<file path="config.mk">
export PLATFORM = ihp-sg13g2
export DESIGN_NAME = ex_muldiv_unit
export DESIGN_NICKNAME = d
export VERILOG_FILES = /design/src/rtl/ex_pkg.sv /design/src/rtl/muldiv_core.sv /design/src/rtl/ex_muldiv_unit.sv
export SDC_FILE = /design/constraint.sdc
export NUM_CORES = 1
export LEC_CHECK = 0
export ABC_AREA = 0
export BUFFER_PORTS_ARGS = -buffer_cell sg13g2_buf_2
export CORE_AREA = 20 20 300 303
export DETAILED_ROUTE_END_ITERATION = 7
export DIE_AREA = 0 0 320 323
export PLACE_DENSITY_LB_ADDON = 0.05
export SYNTH_ARGS = -nofsm -noshare
export SYNTH_HDL_FRONTEND = slang
export SYNTH_SLANG_ARGS = --single-unit
</file>
<file path="constraint.sdc">
create_clock -name i_clock -period 3.3 [get_ports i_clock]
set_clock_uncertainty 0.2 [all_clocks]
set_input_delay 0.66 -clock i_clock [delete_from_list [all_inputs] [get_ports i_clock]]
set_output_delay 0.66 -clock i_clock [all_outputs]
set_load 0.005 [all_outputs]
</file>
<file path="src/rtl/ex_pkg.sv">
// Shared definitions for the EX-stage multiply/divide unit.
//   - op codes presented on i_EX_op (OP_NONE..OP_MTLO)
//   - FSM state encoding (ST_IDLE / ST_BUSY)
//   - forwarding select value that picks the register-file operand
package ex_pkg;

  localparam logic [3:0] OP_NONE  = 4'd0;
  localparam logic [3:0] OP_MULT  = 4'd1;
  localparam logic [3:0] OP_MULTU = 4'd2;
  localparam logic [3:0] OP_DIV   = 4'd3;
  localparam logic [3:0] OP_DIVU  = 4'd4;
  localparam logic [3:0] OP_MFHI  = 4'd5;
  localparam logic [3:0] OP_MFLO  = 4'd6;
  localparam logic [3:0] OP_MTHI  = 4'd7;
  localparam logic [3:0] OP_MTLO  = 4'd8;

  typedef enum logic {
    ST_IDLE = 1'b0,
    ST_BUSY = 1'b1
  } state_e;

  localparam int unsigned FWD_REG = 0;

endpackage

</file>
<file path="src/rtl/muldiv_core.sv">
// Iterative multiply/divide datapath, one bit per cycle.
//   clk_i, rst_i   : clock, synchronous active-high reset
//   start_i        : latch operands and begin (only asserted while idle)
//   flush_i        : abandon the running operation
//   is_div_i       : 1 = divide, 0 = multiply
//   is_signed_i    : two's-complement operands
//   a_i, b_i       : multiplicand/multiplier or dividend/divisor
//   done_o         : last iteration; hi_o/lo_o hold the final result this cycle
//   hi_o, lo_o     : sign-corrected result (product high/low or remainder/quotient)
module muldiv_core #(
  parameter int unsigned NB_DATA = 32
) (
  input  logic               clk_i,
  input  logic               rst_i,
  input  logic               start_i,
  input  logic               flush_i,
  input  logic               is_div_i,
  input  logic               is_signed_i,
  input  logic [NB_DATA-1:0] a_i,
  input  logic [NB_DATA-1:0] b_i,
  output logic               done_o,
  output logic [NB_DATA-1:0] hi_o,
  output logic [NB_DATA-1:0] lo_o
);

  localparam int unsigned NB_CNT = (NB_DATA > 1) ? $clog2(NB_DATA) : 1;
  localparam int unsigned NB_ACC = 2 * NB_DATA;

  logic [NB_ACC-1:0]  acc_q, acc_d;
  logic [NB_DATA-1:0] opnd_q, opnd_d;
  logic [NB_CNT-1:0]  cnt_q, cnt_d;
  logic               busy_q, busy_d;
  logic               is_div_q, is_div_d;
  logic               neg_q, neg_d;      // product / quotient negative
  logic               rneg_q, rneg_d;    // remainder negative (follows dividend)
  logic               div0_q, div0_d;

  logic               a_neg, b_neg;
  logic [NB_DATA-1:0] a_mag, b_mag;
  logic [NB_DATA:0]   mul_sum;
  logic [NB_DATA:0]   rem_sh;
  logic [NB_DATA:0]   div_diff;
  logic               div_ge;
  logic [NB_ACC-1:0]  step;
  logic [NB_ACC-1:0]  prod;
  logic [NB_DATA-1:0] quo, rem;

  assign a_neg = is_signed_i & a_i[NB_DATA-1];
  assign b_neg = is_signed_i & b_i[NB_DATA-1];
  assign a_mag = a_neg ? (~a_i + NB_DATA'(1)) : a_i;
  assign b_mag = b_neg ? (~b_i + NB_DATA'(1)) : b_i;

  // One iteration of the selected algorithm on the current accumulator.
  always_comb begin
    // Multiply: add multiplicand into upper half when LSB of multiplier is set, shift right.
    mul_sum  = acc_q[0] ? ({1'b0, acc_q[NB_ACC-1:NB_DATA]} + {1'b0, opnd_q})
                        : {1'b0, acc_q[NB_ACC-1:NB_DATA]};
    // Divide: shift next dividend bit into the partial remainder and trial-subtract.
    rem_sh   = acc_q[NB_ACC-1:NB_DATA-1];
    div_diff = rem_sh - {1'b0, opnd_q};
    div_ge   = (rem_sh >= {1'b0, opnd_q});
    if (is_div_q) begin
      step = {(div_ge ? div_diff[NB_DATA-1:0] : rem_sh[NB_DATA-1:0]),
              acc_q[NB_DATA-2:0], div_ge};
    end else begin
      step = {mul_sum, acc_q[NB_DATA-1:1]};
    end
  end

  // Sign fix-up applied to the final iteration's result.
  always_comb begin
    prod = neg_q ? (~step + NB_ACC'(1)) : step;
    quo  = step[NB_DATA-1:0];
    rem  = step[NB_ACC-1:NB_DATA];
    if (is_div_q) begin
      // Divide by zero leaves the dividend in the remainder naturally; force quotient to all ones.
      lo_o = div0_q ? '1 : (neg_q ? (~quo + NB_DATA'(1)) : quo);
      hi_o = rneg_q ? (~rem + NB_DATA'(1)) : rem;
    end else begin
      lo_o = prod[NB_DATA-1:0];
      hi_o = prod[NB_ACC-1:NB_DATA];
    end
  end

  assign done_o = busy_q & (cnt_q == '0);

  always_comb begin
    acc_d    = acc_q;
    opnd_d   = opnd_q;
    cnt_d    = cnt_q;
    busy_d   = busy_q;
    is_div_d = is_div_q;
    neg_d    = neg_q;
    rneg_d   = rneg_q;
    div0_d   = div0_q;
    if (flush_i) begin
      busy_d = 1'b0;
      cnt_d  = '0;
    end else if (start_i) begin
      acc_d    = {{NB_DATA{1'b0}}, (is_div_i ? a_mag : b_mag)};
      opnd_d   = is_div_i ? b_mag : a_mag;
      cnt_d    = NB_CNT'(NB_DATA - 1);
      busy_d   = 1'b1;
      is_div_d = is_div_i;
      neg_d    = a_neg ^ b_neg;
      rneg_d   = a_neg;
      div0_d   = is_div_i & (b_i == '0);
    end else if (busy_q) begin
      acc_d = step;
      if (cnt_q == '0) begin
        busy_d = 1'b0;
      end else begin
        cnt_d = cnt_q - NB_CNT'(1);
      end
    end
  end

  always_ff @(posedge clk_i) begin
    if (rst_i) begin
      acc_q    <= '0;
      opnd_q   <= '0;
      cnt_q    <= '0;
      busy_q   <= 1'b0;
      is_div_q <= 1'b0;
      neg_q    <= 1'b0;
      rneg_q   <= 1'b0;
      div0_q   <= 1'b0;
    end else begin
      acc_q    <= acc_d;
      opnd_q   <= opnd_d;
      cnt_q    <= cnt_d;
      busy_q   <= busy_d;
      is_div_q <= is_div_d;
      neg_q    <= neg_d;
      rneg_q   <= rneg_d;
      div0_q   <= div0_d;
    end
  end

endmodule

</file>
<file path="src/rtl/ex_muldiv_unit.sv">
// EX-stage multi-cycle unit: MULT/MULTU/DIV/DIVU plus HI/LO moves.
//   i_clock, i_reset            : clock, synchronous active-high reset
//   i_EX_valid, i_EX_op         : instruction presented in EX
//   i_EX_data_a/b               : register-file operands
//   i_EX_fwd_data, i_EX_fwd_a/b : packed forwarding channels and per-operand selects
//   i_EX_flush                  : abort in-flight op, drop same-cycle writes/accepts
//   o_EX_result(_valid)         : MFHI/MFLO readout
//   o_EX_stall, o_EX_busy       : hazard hold request, iteration in progress
//   o_EX_hi, o_EX_lo            : architectural HI/LO
module ex_muldiv_unit #(
  parameter int unsigned NB_DATA = 32,
  parameter int unsigned N_FWD   = 2,
  parameter int unsigned NB_SEL  = 2,
  parameter int unsigned NB_OP   = 4
) (
  input  logic                     i_clock,
  input  logic                     i_reset,
  input  logic                     i_EX_valid,
  input  logic [NB_OP-1:0]         i_EX_op,
  input  logic [NB_DATA-1:0]       i_EX_data_a,
  input  logic [NB_DATA-1:0]       i_EX_data_b,
  input  logic [N_FWD*NB_DATA-1:0] i_EX_fwd_data,
  input  logic [NB_SEL-1:0]        i_EX_fwd_a,
  input  logic [NB_SEL-1:0]        i_EX_fwd_b,
  input  logic                     i_EX_flush,
  output logic [NB_DATA-1:0]       o_EX_result,
  output logic                     o_EX_result_valid,
  output logic                     o_EX_stall,
  output logic                     o_EX_busy,
  output logic [NB_DATA-1:0]       o_EX_hi,
  output logic [NB_DATA-1:0]       o_EX_lo
);

  import ex_pkg::*;

  state_e             state_q, state_d;
  logic [NB_DATA-1:0] hi_q, hi_d;
  logic [NB_DATA-1:0] lo_q, lo_d;

  logic [NB_DATA-1:0] fwd_ch [N_FWD];
  logic [NB_DATA-1:0] opnd_a, opnd_b;

  logic is_mult, is_multu, is_div, is_divu, is_mfhi, is_mflo, is_mthi, is_mtlo;
  logic is_md, is_none, idle, accept, serviced;
  logic core_done;
  logic [NB_DATA-1:0] core_hi, core_lo;

  // Unpack forwarding channels.
  for (genvar k = 0; k < N_FWD; k++) begin : g_fwd
    assign fwd_ch[k] = i_EX_fwd_data[k*NB_DATA +: NB_DATA];
  end

  // Select k in 1..N_FWD picks channel k-1; FWD_REG and out-of-range selects keep the register.
  always_comb begin
    opnd_a = i_EX_data_a;
    opnd_b = i_EX_data_b;
    for (int k = 1; k <= int'(N_FWD); k++) begin
      if (i_EX_fwd_a == NB_SEL'(k)) opnd_a = fwd_ch[k-1];
      if (i_EX_fwd_b == NB_SEL'(k)) opnd_b = fwd_ch[k-1];
    end
  end

  // Invalid instructions decode as OP_NONE.
  assign is_mult  = i_EX_valid & (i_EX_op == NB_OP'(OP_MULT));
  assign is_multu = i_EX_valid & (i_EX_op == NB_OP'(OP_MULTU));
  assign is_div   = i_EX_valid & (i_EX_op == NB_OP'(OP_DIV));
  assign is_divu  = i_EX_valid & (i_EX_op == NB_OP'(OP_DIVU));
  assign is_mfhi  = i_EX_valid & (i_EX_op == NB_OP'(OP_MFHI));
  assign is_mflo  = i_EX_valid & (i_EX_op == NB_OP'(OP_MFLO));
  assign is_mthi  = i_EX_valid & (i_EX_op == NB_OP'(OP_MTHI));
  assign is_mtlo  = i_EX_valid & (i_EX_op == NB_OP'(OP_MTLO));
  assign is_none  = ~i_EX_valid | (i_EX_op == NB_OP'(OP_NONE));
  assign is_md    = is_mult | is_multu | is_div | is_divu;

  assign idle     = (state_q == ST_IDLE);
  assign accept   = is_md & idle & ~i_EX_flush;
  assign serviced = idle & ~i_EX_flush;

  muldiv_core #(
    .NB_DATA (NB_DATA)
  ) u_core (
    .clk_i       (i_clock),
    .rst_i       (i_reset),
    .start_i     (accept),
    .flush_i     (i_EX_flush),
    .is_div_i    (is_div | is_divu),
    .is_signed_i (is_mult | is_div),
    .a_i         (opnd_a),
    .b_i         (opnd_b),
    .done_o      (core_done),
    .hi_o        (core_hi),
    .lo_o        (core_lo)
  );

  // FSM: state register.
  always_ff @(posedge i_clock) begin
    if (i_reset) begin
      state_q <= ST_IDLE;
    end else begin
      state_q <= state_d;
    end
  end

  // FSM: next state.
  always_comb begin
    state_d = state_q;
    unique case (state_q)
      ST_IDLE: if (accept) state_d = ST_BUSY;
      ST_BUSY: if (i_EX_flush || core_done) state_d = ST_IDLE;
      default: state_d = ST_IDLE;
    endcase
  end

  // FSM: outputs. Stall only depends on op/valid and state, never on operands.
  always_comb begin
    o_EX_busy         = (state_q == ST_BUSY);
    o_EX_stall        = (state_q == ST_BUSY) & ~is_none;
    o_EX_result_valid = idle & (is_mfhi | is_mflo);
    o_EX_result       = '0;
    if (idle && is_mfhi) o_EX_result = hi_q;
    if (idle && is_mflo) o_EX_result = lo_q;
  end

  // HI/LO update: completion and MTHI/MTLO cannot coincide since moves stall while busy.
  always_comb begin
    hi_d = hi_q;
    lo_d = lo_q;
    if (core_done && !i_EX_flush) begin
      hi_d = core_hi;
      lo_d = core_lo;
    end else if (serviced) begin
      if (is_mthi) hi_d = opnd_a;
      if (is_mtlo) lo_d = opnd_a;
    end
  end

  always_ff @(posedge i_clock) begin
    if (i_reset) begin
      hi_q <= '0;
      lo_q <= '0;
    end else begin
      hi_q <= hi_d;
      lo_q <= lo_d;
    end
  end

  assign o_EX_hi = hi_q;
  assign o_EX_lo = lo_q;

endmodule

</file>
Word level (Yosys, flattened, before mapping)
Cells that the tools add are included.

storage, ports and cells
  logic and storage cells = 121
  register bits after elaboration = 171

operators by class
  order comparisons = 1
  mux-type cells = 36
  reductions and logical operators = 18
  equal/unequal tests = 13
  $add $sub $neg = 8
  bitwise operators = 34

operator list
  operator                                          number
  two-way mux 32 bit                                22
  two-way mux 64 bit                                4
  adder 32 x 1 -> 32 bit, second input constant     4
  NOT 32 bit                                        4
  adder 64 x 1 -> 64 bit, second input constant     1
  NOT 64 bit                                        1
  adder 32 x 32 -> 33 bit                           1
  >= comparator 33 x 32 -> 1 bit                    1
  two-way mux 33 bit                                1
  logical NOT 32 bit                                1
  subtractor 32 bit                                 1
  bitwise AND 1 bit                                 17
  == test 4 x 3 -> 1 bit, second input constant     4
  two-way mux 5 bit                                 3
  AND reduction 2 bit                               5
  == test 4 x 2 -> 1 bit, second input constant     2
  nonzero test 2 bit                                4
  OR 1 bit                                          7
  logical NOT 5 bit                                 1
  two-way mux 1 bit                                 5
  subtractor 5 x 1 -> 5 bit, second input constant  1
  == test 2 x 1 -> 1 bit, second input constant     2
  == test 2 bit, second input constant              2
  == test 4 x 1 -> 1 bit, second input constant     1
  10 further kinds                                  15

Logic depth before layout (Yosys ltp)
Gate-level depths: netlist (run 1).

  depth in word-level cells = 9
  mapped depth = 25

By module
A second synthesis (run 1) with hierarchy kept.

unflattened totals
  cells, all modules = 3045
  area, all modules = 37295.2 µm²

by module, submodules not included
  module          cells each  instances  seq. area each (µm²)  area each (µm²)
  muldiv_core     2302        1          5192.8                26612.6
  ex_muldiv_unit  743         1          3184.3                10682.6

Worst setup path before layout (run 1)
No wires, ideal clock.

  kind = input-to-reg
  start point = in i_EX_fwd_b[1]
  end point = reg u_core.acc_q[31]
  data arrival time = 3109 ps
  setup time = 121 ps
  data required time = 2979 ps
  buffers on the path = 7
  path slack = -130 ps
  stages = 23
  cells stage by stage = buf_8 -> mux2_1 -> mux2_1 -> buf_4 -> or4_1 -> buf_2 -> nor4_2 -> and4_1 -> buf_2 -> nand4_1 -> buf_2 -> nor3_2 -> nand3b_1 -> buf_4 -> or3_1 -> buf_4 -> nor4_2 -> and2_1 -> nor2b_2 -> o21ai_1 -> o21ai_1 -> a21oi_1 -> nor2_1

on the way
  cells in the longest elaborated chain, start to end = 8

RTL lines
  what                    line                  RTL
  start: declaration      ex_muldiv_unit.sv:24  input logic [NB_SEL-1:0] i_EX_fwd_b,
  == test 2 x 1 -> 1 bit  ex_muldiv_unit.sv:59  if (i_EX_fwd_b == NB_SEL'(k)) opnd_b = fwd_ch[k-1];
  two-way mux 32 bit      ex_muldiv_unit.sv:59
  two-way mux 32 bit (*)  ex_muldiv_unit.sv:59
  NOT 32 bit              muldiv_core.sv:51     assign b_mag = b_neg ? (~b_i + NB_DATA'(1)) : b_i;
  adder 32 x 1 -> 32 bit  muldiv_core.sv:51
  two-way mux 32 bit (*)  muldiv_core.sv:51
  two-way mux 32 bit (*)  muldiv_core.sv:100    acc_d = {{NB_DATA{1'b0}}, (is_div_i ? a_mag : b_mag)};
  two-way mux 64 bit (*)  muldiv_core.sv:99     end else if (start_i) begin
  end signal: assignment  muldiv_core.sv:120    acc_q <= '0;
  end signal: assignment  muldiv_core.sv:129    acc_q <= acc_d;
  end: declaration        muldiv_core.sv:29     logic [NB_ACC-1:0] acc_q, acc_d;

Mark *: on every way between the ends. The rest lies on a longest branch, timed or not.
A chain may end at the register's enable or synchronous reset.

Worst setup path after layout (run 1)
  start point = reg u_core.acc_q[46]
  end point = reg hi_q[27], in the netlist o_EX_hi[27]

on the way
  cells in the longest elaborated chain, start to end = 8

RTL lines
  what                                                              line                                  RTL
  adder 32 x 32 -> 33 bit (tied with other cells)                   muldiv_core.sv:56                     mul_sum = acc_q[0] ? ({1'b0, acc_q[NB_ACC-1:NB_DATA]} + {1'b0, opnd_q})
  two-way mux 33 bit or two-way mux 32 bit (tied branches)          muldiv_core.sv:56, muldiv_core.sv:63
  two-way mux 64 bit (*)                                            muldiv_core.sv:62                     if (is_div_q) begin
  NOT 64 bit or NOT 32 bit (tied branches)                          muldiv_core.sv:72, muldiv_core.sv:78
  adder 64 x 1 -> 64 bit or adder 32 x 1 -> 32 bit (tied branches)  muldiv_core.sv:72, muldiv_core.sv:78
  two-way mux 64 bit or two-way mux 32 bit (tied branches)          muldiv_core.sv:72, muldiv_core.sv:78
  two-way mux 32 bit (*)                                            muldiv_core.sv:75                     if (is_div_q) begin
  two-way mux 32 bit (*)                                            ex_muldiv_unit.sv:128                 if (core_done && !i_EX_flush) begin
  end signal: assignment                                            ex_muldiv_unit.sv:142                 hi_q <= hi_d;
  end: declaration                                                  ex_muldiv_unit.sv:37                  logic [NB_DATA-1:0] hi_q, hi_d;

Marks and branches as above.

==> results of run 1 <==
[layer usage]
layer / up-vias / track usage, % / wire (um)
Metal1: 12400 / - / -
Metal2: 11500 / 32.9 / 54400
Metal3: 979 / 23.5 / 52400
Metal4: 10 / 1.01 / 7410
Metal5: - / 0 / 50
[worst max path at each step]
stage	end	slack, ps	cells past startpoint
final	o_EX_hi[27]	0.3	21
after floorplan	u_core.acc_q[31]	-70	23
after global placement	u_core.opnd_q[31]	-180	19
after detailed placement	u_core.acc_q[31]	-160	19
after CTS	o_EX_hi[31]	2	20
after global routing	o_EX_hi[27]	-130	22
[flip-flops by register name, indices dropped and copies added, names as in the netlist]
register         flops
u_core.rneg_q        1
u_core.busy_q        1
u_core.opnd_q       32
u_core.div0_q        1
u_core.neg_q         1
o_EX_busy            1
u_core.is_div_q      1
o_EX_hi             32
u_core.cnt_q         5
o_EX_lo             32
u_core.acc_q        64
[kinds of logic (layout without fill, tap and decap cells)]
group / count (synthesis) / in the layout / share of synthesized area (%)
buf+inv: 512 / 1158 / 12.1
simple gates: 1347 / 1347 / 30.3
xor+xnor: 189 / 189 / 7.08
mux: 182 / 182 / 8.52
flops: 171 / 171 / 21.6
other cells: 1 / 171 / 0.0187
compound gates: 781 / 781 / 20.4
[area by class of cell]
type / instances / area (um^2)
clock buffer: 49 / 2220
clock inverter: 11 / 59.9
fill: 4486 / 31500
inverter: 122 / 675
multi-input combinational: 2499 / 25900
sequential: 171 / 8430
tie: 171 / 1240
timing repair buffer: 976 / 8280
[through the flow]
step | instance area (um^2) | TNS [ps] | hold slack, ps | power [W]
after floorplan | 40000 | -155 | 97.8 | 0.00384
after CTS | 46100 | 0 | 135 | 0.00729
after global placement | 43800 | -1830 | 119 | 0.00426
after global routing | 46800 | -1540 | 156 | 0.00757
after detailed placement | 43800 | -2590 | 129 | 0.00428
final | 46800 | 0 | 132 | 0.00735
[tightest hold or removal path, stage by stage, from the launching register on]
cell	delay [ps]
dfrbpq_1	190
a21oi_1	80
nor2_1	30
[where the power goes]
group          total [W]  internal, W  switching (W)
registers        0.00291      0.00287      0.0000395
logic            0.00142     0.000631       0.000786
clock network    0.00302      0.00216       0.000858
total            0.00735      0.00566        0.00168
[cells in the final DEF (no fill, tap or decap), drive strengths merged, types with 15 or more instances in the layout]
| cell | instances |
|---|---|
| a21o | 39 |
| nor2 | 381 |
| nor3 | 110 |
| o21ai | 279 |
| a22oi | 60 |
| nor4 | 36 |
| inv | 133 |
| and2 | 44 |
| nand4 | 35 |
| buf | 1025 |
| or2 | 52 |
| nor2b | 64 |
| or3 | 27 |
| xnor2 | 119 |
| tiehi | 171 |
| nand2 | 317 |
| a221oi | 95 |
| nand2b | 128 |
| or4 | 15 |
| a21oi | 308 |
| xor2 | 70 |
| mux2 | 182 |
| nand3 | 89 |
| and3 | 23 |
| dfrbpq | 171 |
[repair_timing]
item	CTS	global route
endpoints found under the setup margin	16	33
setup buffers	10	48
resized for setup	11	86
pin swaps	10	62
==> metrics.yaml, run 1 <==
worst_setup_path:
  crit_path_frequent_cell: "buf_1"
  worst-path-buf-inv: 5
  slowest_stage: "or4_1"
  rr_worst_depth: 21
  crit_chain: "nand2b_2 > nand3_1 > or4_1 > o21ai_1 > buf_1 > buf_1 > a21oi_1 > a21oi_2 > and4_1 > a221oi_1 > buf_2 > buf_1 > or2_1 > or2_1 > buf_1 > o21ai_1 > o21ai_1 > nor4_2 > nor2_2 > and3_1 > nor3_2"
  cp.required_ps: 3270
  crit_arrival_ps: 3270
  startpoint_type: "flop"
  worstSetupPathType: "flop to flop"
  endpoint_kind: "flop"
  worstPathMaxFanout: 6
  rrSetupSlack_ps: 0.3
  crit_start: "u_core.acc_q[46]"
  r2r_start: "u_core.acc_q[46]"
  max_stage_delay_ps: 250
  reg2reg_to: "o_EX_hi[27]"
  cp_top_family: "simple AND/OR/NAND/NOR gates"
synth:
  synthTopCellsByCount: "nor2_1, nand2_1, a21oi_1, o21ai_1, buf_1"
  synth.avg_cell_area_um2: 12.2
  ys.flop_type: "dfrbpq_1"
  synth_area_um2: 38700
  yosysTopAreaCell: "dfrbpq_1"
  synthCells: 3183
  synth-seq-area-share_pct: 21.6
  synthTopCellsByArea: "dfrbpq_1, mux2_1, nor2_1"
  ys_warn_count: 1
  yosysTopAreaCellShare_pct: 21.6
  ys_seq_elements: 171
  synth.most_common_cell: "nor2_1"
  netlist-cell-type-count: 39
power_and_ir_drop:
  leakagePower_nw: 2210
  ir_worst_vdd_mv: 4.55
  p_per_area_nw_per_um2: 157
clock_network:
  cts_tree: "built"
  clkLatencyLatePin_ps: 300
  cts_made_buffers: 49
  clk_pin_slew_worst_paths_ps: 20
  cts_sinks: 171
  cts.path.max_buffers: 3
  cts_hold_buf: 0
  cts.root.buffer_cell: "buf_16"
  h-tree-depth: 5
finish:
  syn2layout_area_growth_pct: 20.9
  final_util_pct: 59.8
  antennaDiodeCount: 0
  layout.nets: 4130
  drive_gt1_share_pct: 13.4
  fin_cells: 3999
placed_design:
  dpl.hpwl_um: 96200
  numPortBuffers: 238
  post-place-ws_ps: -162
  gp_congestion: 0.597
  placed_cells: 3884
min_path:
  holdPathStages: 2
  min_from: "u_core.acc_q[38]"
  hold_class: "flop to flop"
  holdPathEnd: "u_core.acc_q[38]"
timing:
  max_freq_ghz: 0.303
  hold_viol_final: 0
  setup_viol: 0
  tightest_slew_ps: 603
  post-route-period-util_pct: 100
  period_minus_slack_ps: 3300
  finalMaxSlewViolations: 0
  fin_ws_ps: 0.270
  grt_setup_unrepaired: "yes"
  slew_headroom_pct: 76.0
  drv_fanout: 1
detailed_routing:
  drc: 0
  drt-total-wl_um: 114000
  ant_nets: 0
  drt-wirelength-per-cell_um: 28.6
  drt-vias-per-instance: 6.23
  vias: 24900
  drt_pass1_iterations: 5
  drt_iter0_markers: 1658
global_route:
  grt_pass1_vias: 24300
  grt_pass1_wl_um: 169000
  antenna_found_initial: 0
  overflow: 0
  grt_start_max_net_pins: 17
  grt_usage_pct: 14.1
status:
  status: "complete, but fails checks"
  violations: "fanout limit"
floorplanning:
  coreArea_um2: 78300
  die_area_um2: 103000
  start_util_pct: 49.5
  rows: 74
  die_y_um: 323
  io_pins: 239
  die_width_um: 320
  taps: 0
job:
  cap_violations: 0
(Power assumes the default switching activity.)
==> run 2, diff against run 1 <==
--- a/config.mk
+++ b/config.mk
@@ -10,7 +10,7 @@
 export CORE_AREA = 20 20 300 303
 export DETAILED_ROUTE_END_ITERATION = 7
 export DIE_AREA = 0 0 320 323
-export PLACE_DENSITY_LB_ADDON = 0.05
+export PLACE_DENSITY_LB_ADDON = 0.08
 export SYNTH_ARGS = -nofsm -noshare
 export SYNTH_HDL_FRONTEND = slang
 export SYNTH_SLANG_ARGS = --single-unit
==> metrics.yaml, run 2 (synthesized netlist as in run 1, its figures left out) <==
status:
  status: "complete, but fails checks"
  violations: "fanout limit"
detailed_routing:
  drt-vias-per-instance: 6.52  # +4.7%
  ant_nets: 0  # unchanged
  vias: 26700  # +7.4%
  drt_pass1_iterations: 7  # +2
  drt_iter0_markers: 2190  # +32%
  wl_metal4_um: 12500  # +69%
  dr_wl_metal3_um: 53500  # +1.9%
  drt-wirelength-per-cell_um: 31.2  # +9.1%
  wl_metal2_um: 61800  # +14%
  drt-total-wl_um: 128000  # +12%
  drc: 0  # unchanged
clock_network:
  cts_hold_buf: 0  # unchanged
  cts_tree: "built"
  clk_pin_slew_worst_paths_ps: 20  # about the same
  cts_sinks: 171  # unchanged
  cts.path.max_buffers: 3  # unchanged
  clkLatencyLatePin_ps: 300  # about the same
  cts.root.buffer_cell: "buf_16"
  h-tree-depth: 5  # unchanged
  cts_made_buffers: 49  # unchanged
finish:
  antennaDiodeCount: 0  # unchanged
  layout_common_cells: "buf_1, nor2_1, buf_2"
  final_area_um2: 47600  # +1.7%
  drive_gt1_share_pct: 13.3  # -0.046 points
  syn2layout_area_growth_pct: 22.9
  layout_commonest_cell: "buf_1"
  final_util_pct: 60.8  # +1.0 points
  fin_cells: 4103  # +2.6%
  layout.nets: 4234  # +2.5%
  top_register: "u_core.acc_q"
  largest_register_ffs: 64  # unchanged
placed_design:
  post-place-ws_ps: -235  # -73.0 ps
  numPortBuffers: 238  # unchanged
  gp_congestion: 0.631  # +5.8%
  dpl-instance-area_um2: 44400  # +1.5%
  dpl.hpwl_um: 109000  # +13%
  placed_cells: 3983  # +2.5%
timing:
  period_minus_slack_ps: 3230  # -70.9 ps
  max_freq_ghz: 0.310  # +2.2%
  setup_viol: 0  # unchanged
  drv_fanout: 1  # unchanged
  slew_headroom_pct: 73.8  # -2.2 points
  tightest_slew_ps: 658  # +55.3 ps
  post-route-period-util_pct: 97.8  # -2.1 points
  finalMaxSlewViolations: 0  # unchanged
  fin_ws_ps: 71.2  # +70.9 ps
  hold_viol_final: 0  # unchanged
  grt_setup_unrepaired: "yes"
global_route:
  antenna_found_initial: 0  # unchanged
  grt_pass1_vias: 24900  # +2.7%
  overflow: 0  # unchanged
  grt_start_max_net_pins: 17  # unchanged
  grt_pass1_wl_um: 186000  # +9.7%
  grt_usage_pct: 15.8  # +1.7 points
floorplanning:
  die_y_um: 323  # unchanged
  taps: 0  # unchanged
  die_width_um: 320  # unchanged
  die_area_um2: 103000  # unchanged
  io_pins: 239  # unchanged
  rows: 74  # unchanged
  coreArea_um2: 78300  # unchanged
  start_util_pct: 49.5  # unchanged
power_and_ir_drop:
  leakagePower_nw: 2150  # -2.6%
  ir_worst_vdd_mv: 4.50  # -1.1%
  total_power_w: 0.00745  # +1.3%
  p_per_area_nw_per_um2: 156  # -0.37%
worst_setup_path:
  cp.required_ps: 3260  # about the same
  crit_arrival_ps: 3180  # -90 ps
  startpoint_type: "flop"
  endpoint_kind: "flop"
  worstSetupPathType: "flop to flop"
  worstPathMaxFanout: 8  # +2
min_path:
  hold_class: "flop to flop"
job:
  cap_violations: 0  # unchanged
run 2: changes by cell type in the layout (fill, tap and decap cells not counted), sizes merged:
cell | before | now
buf | 1025 | 1129
run 2: worst max-delay path, cell delays in order (launching register included):
cell and delay (ps):
dfrbpq_2 190, buf_8 80, nand2_2 60, a221oi_1 220, nor4_2 90, buf_2 110, a221oi_1 170, buf_2 140
or2_2 120, buf_1 90, a21oi_2 100, buf_8 120, and4_1 100, nor4_2 180, buf_2 140, nand4_1 100
buf_2 110, buf_2 80, or3_1 160, nor3_2 120, o21ai_1 100, xnor2_1 160, a21oi_1 120
run 2: through the flow:
| step | hold WS, ps | TNS (ps) |
|---|---|---|
| final | 117 | 0 |
| after global routing | 126 | -526 |
| after CTS | 125 | 0 |
| after detailed placement | 119 | -2650 |
| after global placement | 106 | -1820 |
| after floorplan | 97.8 | -155 |
run 2: path summary, 6_finish.rpt:
kind                    start               end  slack [ps]  cells past startpoint
max          u_core.opnd_q[3]       o_EX_hi[24]          70                     22
min          u_core.opnd_q[3]  u_core.opnd_q[3]         120                      2
min reg2reg  u_core.opnd_q[3]  u_core.opnd_q[3]         120                      2
max reg2reg  u_core.opnd_q[3]       o_EX_hi[24]          70                     22
run 2: what timing repair did:
action / 4_1_cts / 5_1_grt
gates resized for setup: 0 / 100
pin swaps: 2 / 84
setup buffers: 4 / 60
endpoints found under the setup margin: 9 / 44
run 2: power breakdown:
part	switching (W)	internal (W)
registers	0.0000385	0.00287
logic	0.000840	0.000635
clock network	0.000900	0.00216
run 2: routing by layer:
layer	share of wire, %	vias up	global-route usage, %
Metal4	9.8	36	1.81
Metal2	48	12500	39.9
Metal1	-	12600	-
Metal3	42	1529	23.5
Metal5	0.19	-	0
run 2: area by class of cell:
| class | count | area [um^2] |
|---|---|---|
| clock buffer | 49 | 2220 |
| sequential | 171 | 8410 |
| multi-input combinational | 2499 | 25900 |
| inverter | 122 | 673 |
| tie | 171 | 1240 |
| timing repair buffer | 1080 | 9090 |
| fill | 4550 | 30600 |
| clock inverter | 11 | 59.9 |
==> run 3, diff against run 2 <==
--- a/config.mk
+++ b/config.mk
@@ -7,9 +7,9 @@
 export LEC_CHECK = 0
 export ABC_AREA = 0
 export BUFFER_PORTS_ARGS = -buffer_cell sg13g2_buf_2
-export CORE_AREA = 20 20 300 303
+export CORE_AREA = 18 18 285 288
 export DETAILED_ROUTE_END_ITERATION = 7
-export DIE_AREA = 0 0 320 323
+export DIE_AREA = 0 0 303 306
 export PLACE_DENSITY_LB_ADDON = 0.08
 export SYNTH_ARGS = -nofsm -noshare
 export SYNTH_HDL_FRONTEND = slang
==> metrics.yaml, run 3 (synthesized netlist as in run 1, its figures left out) <==
global_route:
  grt_pass1_wl_um: 180000  # -3.4%
  grt_pass1_vias: 24400  # -1.9%
  grt_start_max_net_pins: 17  # unchanged
  overflow: 0  # unchanged
  grt_usage_pct: 16.8  # +1.0 points
  antenna_found_initial: 0  # unchanged
floorplanning:
  die_width_um: 303  # -5.3%
  die_area_um2: 92700  # -10%
  coreArea_um2: 71500  # -8.7%
  die_y_um: 306  # -5.3%
  taps: 0  # unchanged
  start_util_pct: 54.2  # +4.7 points
  io_pins: 239  # unchanged
  rows: 71  # -4.1%
clock_network:
  h-tree-depth: 5  # unchanged
  cts_sinks: 171  # unchanged
  clkLatencyLatePin_ps: 390  # +90 ps
  cts_hold_buf: 0  # unchanged
  cts_made_buffers: 49  # unchanged
  clk_pin_slew_worst_paths_ps: 40  # +20 ps
  cts.path.max_buffers: 3  # unchanged
  cts.root.buffer_cell: "buf_8"
  cts_tree: "built"
min_path:
  holdPathStages: 2  # unchanged
  min_from: "u_core.rneg_q"
  holdPathEnd: "u_core.rneg_q"
  hold_class: "flop to flop"
power_and_ir_drop:
  p_seq_share_pct: 44.0  # +5.0 points
  p_clk_share_pct: 33.7  # -7.4 points
  leakagePower_nw: 1790  # -17%
  ir_worst_vdd_mv: 3.96  # -12%
  p_switching_w: 0.00165  # -7.4%
  p_sw_share_pct: 25.0  # +1.1 points
  combPwrFrac_pct: 22.3  # +2.5 points
  p_int_w: 0.00494  # -13%
  total_power_w: 0.00659  # -11%
  p_per_area_nw_per_um2: 142  # -9.3%
timing:
  fin_ws_ps: 12.4  # -58.8 ps
  slew_headroom_pct: 75.8  # +2.0 points
  tightest_slew_ps: 607  # -51.2 ps
  holdWs_ps: 138  # +20.6 ps
  fin_setup_tns_ps: 0  # unchanged
  grt_setup_unrepaired: "yes"
  period_minus_slack_ps: 3290  # +58.8 ps
  drv_fanout: 1  # unchanged
  setup_viol: 0  # unchanged
  post-route-period-util_pct: 99.6  # +1.8 points
  max_freq_ghz: 0.304  # -1.8%
  hold_viol_final: 0  # unchanged
  finalMaxSlewViolations: 0  # unchanged
status:
  status: "complete, but fails checks"
  violations: "fanout limit"
worst_setup_path:
  crit_arrival_ps: 3350  # +170 ps
  rr_worst_depth: 20  # -9.1%
  rrSetupSlack_ps: 10  # -60 ps
  endpoint_kind: "flop"
  startpoint_type: "flop"
  cp.required_ps: 3360  # +100 ps
  worstSetupPathType: "flop to flop"
  r2r_start: "u_core.opnd_q[1]"
  reg2reg_to: "o_EX_hi[31]"
  worstPathMaxFanout: 6  # -2
placed_design:
  dpl.hpwl_um: 105000  # -3.4%
  gp_congestion: 0.617  # -2.2%
  post-place-ws_ps: -266  # -30.9 ps
  numPortBuffers: 238  # unchanged
finish:
  top_register: "u_core.acc_q"
  layout.nets: 4199  # -0.83%
  layout_commonest_cell: "buf_1"
  layout_common_cells: "buf_1, nor2_1, buf_2"
  syn2layout_area_growth_pct: 20.0
  largest_register_ffs: 64  # unchanged
  drive_gt1_share_pct: 13.5  # +0.19 points
  n_fill_cell: 3988  # -12%
detailed_routing:
  drc: 0  # unchanged
  drt_iter0_markers: 2478  # +13%
  ant_nets: 0  # unchanged
  drt-total-wl_um: 125000  # -2.5%
  drt_pass1_iterations: 5  # -2
  vias: 26700  # -0.23%
  drt-wirelength-per-cell_um: 30.7  # -1.7%
  drt-vias-per-instance: 6.56  # +0.61%
job:
  cap_violations: 0  # unchanged
run 3: cell count changes in the layout (fill, tap and decap cells not counted), sizes merged:
cell       previous run  this run
buf                1129      1094
antennanp             0         1
run 3: layer usage:
layer / track usage, % / vias up / routed length (um)
Metal2: 41.5 / 12300 / 57700
Metal1: - / 12600 / -
Metal5: 0.0951 / - / 235
Metal4: 2.96 / 35 / 15100
Metal3: 24.9 / 1741 / 51700
run 3: power by group through the flow:
stage / Clock (W) / Sequential, W / Combinational, W
4_1_cts: 0.00221 / 0.00290 / 0.00139
3_5_place_dp: 0 / 0.00292 / 0.00138
5_1_grt: 0.00231 / 0.00290 / 0.00158
6_report: 0.00222 / 0.00290 / 0.00147
3_3_place_gp: 0 / 0.00292 / 0.00135
2_1_floorplan: 0 / 0.00290 / 0.000945
run 3: final cells by class:
cell class,instances,area (um^2),area share [%]
diodes,1,5.44,0.0117
multi-input cells,2499,25900,55.7
inverters,122,677,1.46
tie cells,171,1240,2.67
repair buffers,1045,8700,18.7
clock inverters,11,59.9,0.129
clock buffers,49,1500,3.23
flip-flops and latches,171,8420,18.1
run 3: what timing repair did:
item,4_1_cts,5_1_grt
setup endpoints to repair,9,35
setup buffers,1,79
gates resized for setup,2,94
pin swaps,2,80
run 3: worst max path at each step:
stage                                  from          endpoint  cells after the start
after floorplan               i_EX_fwd_b[1]  u_core.acc_q[31]                     23
after global placement        i_EX_fwd_b[1]  u_core.acc_q[31]                     20
after detailed placement      i_EX_fwd_b[1]  u_core.acc_q[31]                     20
after CTS                 u_core.opnd_q[16]       o_EX_hi[27]                     21
after global routing       u_core.opnd_q[1]       o_EX_hi[31]                     20
final                      u_core.opnd_q[1]       o_EX_hi[31]                     20
run 3: critical path: stages (launching register included):
cell	delay [ps]
dfrbpq_1	180
buf_2	100
nor2b_2	60
a221oi_1	70
nor4_2	270
buf_2	150
a221oi_1	110
or2_2	210
buf_8	100
buf_1	70
a221oi_1	170
xor2_1	130
mux2_1	190
nor3_2	130
nand3_1	120
nand2b_1	130
or3_1	170
a22oi_1	160
nand4_1	170
mux2_1	160
or3_1	120
run 3: metrics by stage:
step,instance area (um^2),std cells,util [%]
2_1_floorplan,40000,3353,-
6_report,46500,4069,65.0
3_3_place_gp,44000,3933,61.5
3_5_place_dp,44000,3933,61.5
4_1_cts,45500,3994,63.7
5_1_grt,46500,4068,65.0
